$ cat src/rtl/a0_trace_buffer.sv
// ---------------------------------------------------------------------------
// a0_trace_buffer
//
// Watches the CPU A0 output register and records every value change as a
// {cycle stamp, A0 value} entry in a small FIFO. The FIFO is drained via a
// first-word-fall-through valid/ready port. A slow consumer therefore does
// not lose A0 updates unless the FIFO fills up. Changes that arrive while the
// FIFO is full are counted and flagged.
//
// Ports
//   clk        rising-edge clock for all logic
//   rst        synchronous reset, active-low (0 = reset)
//   en         capture enable; while 0, A0 is neither sampled nor compared
//   a0_i       A0 value from the CPU top
//   out_valid  head entry available (count != 0)
//   out_ready  consumer accepts the head entry
//   out_data   A0 value of the head entry
//   out_stamp  cycle stamp of the head entry
//   count      number of stored entries, 0..DEPTH
//   overflow   sticky flag, set when a change is dropped
//   drop_cnt   number of dropped changes, saturates at 255
// ---------------------------------------------------------------------------
module a0_trace_buffer #(
  parameter int WIDTH   = 32,
  parameter int DEPTH   = 16,
  parameter int STAMP_W = 16
) (
  input  logic                       clk,
  input  logic                       rst,
  input  logic                       en,
  input  logic [WIDTH-1:0]           a0_i,
  output logic                       out_valid,
  input  logic                       out_ready,
  output logic [WIDTH-1:0]           out_data,
  output logic [STAMP_W-1:0]         out_stamp,
  output logic [$clog2(DEPTH):0]     count,
  output logic                       overflow,
  output logic [7:0]                 drop_cnt
);

  localparam int PTR_W = $clog2(DEPTH);
  localparam int CNT_W = PTR_W + 1;
  localparam logic [CNT_W-1:0] FULL_CNT = CNT_W'(DEPTH);

  logic [WIDTH-1:0]   last_a0;
  logic [STAMP_W-1:0] stamp;
  logic [PTR_W-1:0]   wptr;
  logic [PTR_W-1:0]   rptr;

  logic [WIDTH-1:0]   mem_data  [DEPTH];
  logic [STAMP_W-1:0] mem_stamp [DEPTH];

  logic chg;
  logic full;
  logic pop;
  logic push;
  logic drop;

  // Event decode. A pop in the same cycle frees a slot, so a change that
  // arrives while full is still accepted when the consumer is draining.
  always_comb begin
    chg  = en && (a0_i != last_a0);
    full = (count == FULL_CNT);
    pop  = out_valid && out_ready;
    push = chg && (!full || pop);
    drop = chg && full && !pop;
  end

  assign out_valid = (count != '0);
  assign out_data  = mem_data[rptr];
  assign out_stamp = mem_stamp[rptr];

  // Free-running stamp, independent of en.
  always_ff @(posedge clk) begin
    if (!rst) begin
      stamp <= '0;
    end else begin
      stamp <= stamp + STAMP_W'(1);
    end
  end

  // last_a0 follows a0_i whenever capture is enabled, including on drops,
  // so a dropped value is not re-detected on the following cycle.
  always_ff @(posedge clk) begin
    if (!rst) begin
      last_a0 <= '0;
    end else if (en) begin
      last_a0 <= a0_i;
    end
  end

  // Entry storage has no reset; it is only ever read while count != 0.
  always_ff @(posedge clk) begin
    if (rst && push) begin
      mem_data[wptr]  <= a0_i;
      mem_stamp[wptr] <= stamp;
    end
  end

  // Pointers wrap naturally at DEPTH; count disambiguates full vs. empty.
  always_ff @(posedge clk) begin
    if (!rst) begin
      wptr  <= '0;
      rptr  <= '0;
      count <= '0;
    end else begin
      if (push) begin
        wptr <= wptr + PTR_W'(1);
      end
      if (pop) begin
        rptr <= rptr + PTR_W'(1);
      end
      if (push && !pop) begin
        count <= count + CNT_W'(1);
      end else if (pop && !push) begin
        count <= count - CNT_W'(1);
      end
    end
  end

  // Overflow bookkeeping clears only on reset.
  always_ff @(posedge clk) begin
    if (!rst) begin
      overflow <= 1'b0;
      drop_cnt <= 8'd0;
    end else if (drop) begin
      overflow <= 1'b1;
      if (drop_cnt != 8'hFF) begin
        drop_cnt <= drop_cnt + 8'd1;
      end
    end
  end

endmodule

$ cat config.mk
export PLATFORM = asap7
export DESIGN_NAME = a0_trace_buffer
export DESIGN_NICKNAME = d
export VERILOG_FILES = /design/src/rtl/a0_trace_buffer.sv
export SDC_FILE = /design/constraint.sdc
export NUM_CORES = 1
export LEC_CHECK = 0
export BUFFER_PORTS_ARGS = -buffer_cell BUFx2_ASAP7_75t_R
export CAP_MARGIN = 20
export CORE_MARGIN = 3
export CORE_UTILIZATION = 40
export CORNER = WC
export CTS_CLUSTER_DIAMETER = 15
export DETAILED_ROUTE_END_ITERATION = 8
export PLACE_DENSITY_LB_ADDON = 0.15
export SLEW_MARGIN = 5
export SYNTH_ARGS = -nofsm -noshare
export SYNTH_HDL_FRONTEND = slang
export SYNTH_SLANG_ARGS = --single-unit
export TNS_END_PERCENT = 5
$ cat constraint.sdc
# times in ps, capacitances in fF
create_clock -name clk -period 1250 [get_ports clk]
set_input_delay 187.5 -clock clk [delete_from_list [all_inputs] [get_ports clk]]
set_output_delay 187.5 -clock clk [all_outputs]
set_load 0.5 [all_outputs]
==> results of run 1 <==
-- registers in the layout, summed over array words and instances (netlist names), named ones only --
signal,flops
overflow,1
mem_data,512
count,5
rptr,4
stamp,16
wptr,4
drop_cnt,8
last_a0,32
mem_stamp,256
-- power by group through the flow --
| stage | registers [mW] | logic [mW] | clock network (mW) |
|---|---|---|---|
| 4_1_cts | 0.839 | 0.661 | 0.532 |
| 6_report | 0.838 | 0.655 | 0.528 |
| 3_3_place_gp | 0.860 | 0.658 | 0 |
| 3_5_place_dp | 0.860 | 0.659 | 0 |
| 5_1_grt | 0.843 | 0.692 | 0.550 |
| 2_1_floorplan | 0.848 | 0.556 | 0 |
-- critical path, delay by kind of cell, from the launching register on --
family	cells	cell delay, ps
buffers and inverters	3	214
AOI/OAI and AO/OA	3	209
DFF	1	179
and+or+nand+nor	1	48
-- layout make-up --
| cell class | count | area share (%) |
|---|---|---|
| Clock buffer | 81 | 3.65 |
| Clock inverter | 13 | 0.221 |
| Inverter | 395 | 2.92 |
| Multi-Input combinational cell | 2908 | 47.7 |
| Sequential cell | 842 | 41.0 |
| Tap cell | 351 | 1.71 |
| Timing Repair Buffer | 199 | 2.83 |
-- how the worst max path moves through the flow --
stage / end / from / slack (ps)
floorplan: count[3] / a0_i[8] / 422
global placement: mem_data[15][15] / a0_i[13] / 256
detailed placement: mem_data[15][8] / a0_i[12] / 250
CTS: out_data[27] / flop / 187
global route: out_data[31] / flop / 151
finish: out_data[13] / flop / 187
-- layer usage --
metal	part of all wire [%]	vias up
M1	-	15000
M2	44	22900
M3	46	1759
M4	8.0	142
M5	1.4	3
M6	0.046	0
M7	0	-
-- stage by stage --
step / hold slack (ps) / util, % / total power, mW / worst slack [ps]
floorplan: 74.7 / - / 1.40 / 422
global placement: 76.9 / 39.8 / 1.52 / 256
detailed placement: 77.4 / 39.8 / 1.52 / 250
CTS: 77.5 / 41.5 / 2.03 / 187
global route: 79.6 / 41.5 / 2.09 / 151
finish: 77.4 / 41.5 / 2.02 / 187
-- cell usage in the layout, fill, tap and decap left out, types with 2 or more instances in the layout --
| cell | instances |
|---|---|
| XOR2x2 | 5 |
| DFFHQNx3 | 4 |
| INVx3 | 12 |
| AND5x1 | 3 |
| OA211x2 | 372 |
| AND2x2 | 20 |
| NAND3x2 | 6 |
| XNOR2x2 | 37 |
| BUFx10 | 10 |
| NOR3x1 | 2 |
| AND3x1 | 254 |
| OAI21x1 | 19 |
| OA21x2 | 606 |
| BUFx8 | 5 |
| DFFHQNx1 | 838 |
| BUFx3 | 17 |
| BUFx2 | 151 |
| INVx4 | 4 |
| OR4x1 | 12 |
| BUFx24 | 5 |
| BUFx4f | 10 |
| FAx1 | 2 |
| NAND2x2 | 5 |
| OR3x1 | 105 |
| INVx1 | 389 |
| BUFx5 | 15 |
| OR5x1 | 3 |
| OR2x2 | 24 |
| BUFx16f | 49 |
| NAND2x1 | 749 |
| AOI21x1 | 189 |
| NOR2x1 | 71 |
| BUFx6f | 18 |
| AND4x1 | 9 |
| AND2x4 | 3 |
| AO21x1 | 411 |
-- logic make-up (layout without fill, tap and decap cells) --
kind of cell	count (synthesis)	after routing	synth area share, %
AO/OA/AOI/OAI	1598	1598	28.3
XOR/XNOR	42	42	1.15
adder cells (fa/ha/maj)	2	2	0.0697
buffers and inverters	891	688	9.30
flip-flops	842	842	41.9
AND/OR/NAND/NOR	1266	1266	19.3
==> reports/qor.csv, run 1 <==
metric,value,unit
busiest_layer,M2,
cts_buffers,51,
core,1450,sq um
use_m2,22.5,%
fin_area,599,sq um
slew_headroom,10.5,%
period_share,85.1,%
synth-seq-area-share,41.9,%
cts_sinks,842,
tightest_slew,286,ps
num_vias,39700,
layout.area.seq,246,sq um
fmax,940,MHz
p_leak,7770,nW
tritoncts,built,
cts_hold_buffers,0,
min_period,1063,ps
grt_use_m3,17.3,%
reg2reg_depth,8,
die_x,44.3,um
die_y,44.3,um
finalNetCount,4435,
setup.worst_path.end_class,primary output,
port-buffer-count,98,
wl_per_cell,3.14,um
hold_path.class,reg -> reg,
fin_cells,4789,
synth_top_cell_by_area,DFFHQNx1,
switching_share,29.3,%
dpl.cell_count,4694,
grt_use_m4,2.09,%
die-area,1960,sq um
synthesis.area,586,sq um
combPwrFrac,32.4,%
cap_violations,0,
clock_latency,157,ps
h-tree-depth,2,
p_int,1.42,mW
wl_m2,6630,um
synth_common_cells,"842 x DFFHQNx1, 749 x NAND2x1, 606 x OA21x2, 451 x BUFx2, 411 x AO21x1",
drt_iter0_drc,799,
cp-start-kind,flop,
avgSynthCellArea,0.126,sq um
multiInputGateArea,286,sq um
skew,20.7,ps
ir_worst_vdd,1.62,mV
clkPwrFrac,26.1,%
grt_setup_unrepaired,false,
synthesis.nets,4679,
min_to,mem_stamp[10][7],
synth_top_area_share,41.9,%
rr_endpoint,mem_data[15][8],
drt-total-wl,15100,um
start_util,40.5,%
critPathRequiredTime,1063,ps
antenna_cells,0,
drc,0,
hpwl,8840,um
drive_above_1_share,31.1,%
crit_top_cell,OA211x2,
firstDrtPassIters,4,
gr-total-overflow,0,
cp_slowest_cell,DFFHQNx3,
postCtsSetupBuffers,0,
synth.ff_latch_count,842,
path_class,reg -> out,
min-delay-start,mem_stamp[10][7],
outcome,"finished, final reports clean",
viasPerCell,8.30,
path_clk_slew,24,ps
hold_path_depth,1,
area_delta_synth_final,2.32,%
crit_chain,BUFx6f > BUFx5 > OA211x2 > OR3x1 > OA211x2 > AO21x1 > BUFx2,
grt_pass1_wl,21500,um
cts_resized,0,
cts-root-buf,BUFx8,
grt_max_degree,90,
slew_violations,0,
grtUsageTotal,8.85,%
finalSetupViolCount,0,
pin_count,99,
netlist_instances,4641,
yosysWarnings,1,
setup_tns,0,ps
cts_buffer_depth,3,
synthTopCellsByArea,"DFFHQNx1 42%, NAND2x1 11%, OA21x2 11%",
switchingPower,593,uW
m3_length,6990,um
synth_flop_cell,DFFHQNx1,
yosysMostFrequentCell,DFFHQNx1,
r2r_slack,427,ps
fill_cells,7060,
postPlaceCellArea,576,sq um
num_rows,140,
rr_startpoint,last_a0[10],
power.density,3370,nW/um^2
seq_power_share,41.5,%
synthArstFlopShare,0,%
postRouteAntennaNets,0,
yosysUniqueCellTypes,31,
hold_viol,0,
grt_pass1_vias,33600,
cp_max_fo,80,
max_stage_delay,179,ps
cp.arrival,876,ps
gp_congestion,0.553,
wl_m4,1210,um
No activity file was read; power rests on OpenSTA's default activity.
==> inputs of run 2 (changes only) <==
--- a/config.mk
+++ b/config.mk
@@ -7,13 +7,13 @@
 export LEC_CHECK = 0
 export BUFFER_PORTS_ARGS = -buffer_cell BUFx2_ASAP7_75t_R
 export CAP_MARGIN = 20
-export CORE_MARGIN = 3
+export CORE_ASPECT_RATIO = 0.6
 export CORE_UTILIZATION = 40
 export CORNER = WC
 export CTS_CLUSTER_DIAMETER = 15
 export DETAILED_ROUTE_END_ITERATION = 8
 export PLACE_DENSITY_LB_ADDON = 0.15
-export SLEW_MARGIN = 5
+export SLEW_MARGIN = 25
 export SYNTH_ARGS = -nofsm -noshare
 export SYNTH_HDL_FRONTEND = slang
 export SYNTH_SLANG_ARGS = --single-unit
==> run 2 against run 1 <==
Effect of this change:
- utilization rose by 0.21 points
- global-route usage grew 2.1 points
- setup slack better by 21 ps
- critical path depth up 1
- largest cell class unchanged
==> reports/qor.csv, run 2 (synthesis results as in run 1) <==
metric,value,unit,change
crit_chain,BUFx6f > BUFx3 > NAND2x1 > OA211x2 > OR3x1 > OA211x2 > AO21x1 > BUFx2,,
pin_count,99,,unchanged
clock_latency,129,ps,-28 ps
p_leak,8040,nW,+3.4%
slew_headroom,24.8,%,+14 points
drt_iter0_drc,892,,+12%
postCtsSetupBuffers,0,,unchanged
fill_cells,7104,,+0.62%
grt_setup_unrepaired,false,,
holdWs,77.4,ps,+0.00310 ps
wl_per_cell,3.24,um,+3.1%
path_clk_slew,22,ps,-2 ps
die-area,1630,sq um,-17%
setup.worst_path.end_class,primary output,,
path_class,reg -> out,,
num_vias,40600,,+2.2%
cts_hold_buffers,0,,unchanged
hold_path.class,reg -> reg,,
cp_max_fo,68,,-15%
tightest_slew,241,ps,-45.6 ps
hold_path_depth,1,,unchanged
die_x,51.4,um,+16%
h-tree-depth,2,,unchanged
cts_buffer_depth,3,,unchanged
gr-total-overflow,0,,unchanged
period_share,83.4,%,-1.7 points
finalSetupViolCount,0,,unchanged
rr_startpoint,last_a0[2],,
largest-register,mem_data,,
area_delta_synth_final,3.37,%,
hold_viol,0,,unchanged
firstDrtPassIters,4,,unchanged
critPathRequiredTime,1063,ps,about the same
grtUsageTotal,10.9,%,+2.1 points
min_period,1042,ps,-21.3 ps
start_util,40.3,%,-0.21 points
skew,16.3,ps,-4.35 ps
viasPerCell,8.58,,+3.4%
max_stage_delay,164,ps,-15 ps
tritoncts,built,,
setup_tns,0,ps,unchanged
final_common_cell,DFFHQNx1,,
cts_resized,0,,unchanged
cap_violations,0,,unchanged
postPlaceCellArea,576,sq um,about the same
die_y,31.6,um,-29%
gp_congestion,0.549,,-0.78%
fmax,960,MHz,+2.0%
grt_pass1_wl,21700,um,+1.0%
drt-total-wl,15300,um,+1.8%
postRouteAntennaNets,0,,unchanged
largest_reg_flops,512,,unchanged
r2r_slack,383,ps,-44 ps
cts-root-buf,BUFx16f,,
final_cell_mix,"835 x DFFHQNx1, 749 x NAND2x1, 606 x OA21x2",,
min-delay-start,mem_stamp[10][1],,
drive_above_1_share,31.5,%,+0.38 points
grt_pass1_vias,33500,,-0.48%
slew_violations,0,,unchanged
outcome,"finished, final reports clean",,
fin_cells,4731,,-1.2%
hpwl,9120,um,+3.2%
cp-start-kind,flop,,
dpl.cell_count,4628,,-1.4%
ir_worst_vdd,1.40,mV,-13%
crit_top_cell,OA211x2,,
fin_area,606,sq um,+1.0%
finalNetCount,4459,,+0.54%
reg2reg_depth,10,,+2
layout.core_utilization,41.7,%,+0.21 points
cp.arrival,855,ps,-21 ps
core,1450,sq um,+0.51%
num_rows,109,,-22%
reg.largest.list,"mem_data: 512 flops, mem_stamp: 256 flops, last_a0: 32 flops",,
cp_slowest_cell,DFFHQNx3,,
port-buffer-count,98,,unchanged
grt_max_degree,79,,-12%
power.density,3430,nW/um^2,+1.9%
cts_sinks,842,,unchanged
cts_buffers,46,,-9.8%
drc,0,,unchanged
antenna_cells,0,,unchanged
run 2: changes by cell type in the layout (fill, tap and decap cells not counted), moves of 4 or more:
cell / delta
BUFx16f: -37
BUFx24: +37
BUFx2: -8
BUFx3: +8
BUFx10: +6
BUFx6f: +6
BUFx12f: +5
BUFx8: -5
BUFx5: +4
run 2: per-layer routing:
metal / track usage, % / routed length [um] / vias to the layer above
M7: 0 / 0 / -
M6: 0 / 0 / 0
M5: 1.05 / 182 / 2
M4: 2.78 / 1440 / 165
M3: 19.1 / 6440 / 2059
M2: 30.5 / 7270 / 23400
M1: - / - / 15000
run 2: power breakdown:
part / switching, mW / internal (mW) / total [mW] / leakage, nW
Combinational: 0.312 / 0.359 / 0.676 / 4900
Sequential: 0.0585 / 0.775 / 0.837 / 2590
Clock: 0.232 / 0.335 / 0.567 / 545
run 2: worst paths after layout:
path | to
worst max-delay path | out_data[14]
worst min register to register | mem_stamp[10][1]
worst min-delay path | mem_stamp[10][1]
worst max register to register | mem_data[10][17]
run 2: per-stage QoR:
stage / power [mW] / setup WS [ps]
finish: 2.08 / 208
global placement: 1.52 / 225
detailed placement: 1.52 / 224
global route: 2.14 / 189
CTS: 2.07 / 183
floorplan: 1.40 / 422
run 2: worst max-delay path: cells and delay by family, from the launching register on:
family	cells	cell delay [ps]
DFF	1	164
AOI/OAI and AO/OA	3	162
and+or+nand+nor	2	73
buffers and inverters	3	249
run 2: final cells by class:
| class | count | area, sq um | share of cell area, % |
|---|---|---|---|
| Clock buffer | 72 | 23.7 | 3.92 |
| Clock inverter | 13 | 1.74 | 0.287 |
| Inverter | 395 | 17.5 | 2.89 |
| Multi-Input combinational cell | 2908 | 286 | 47.2 |
| Sequential cell | 842 | 246 | 40.6 |
| Tap cell | 273 | 7.96 | 1.31 |
| Timing Repair Buffer | 228 | 23.2 | 3.82 |
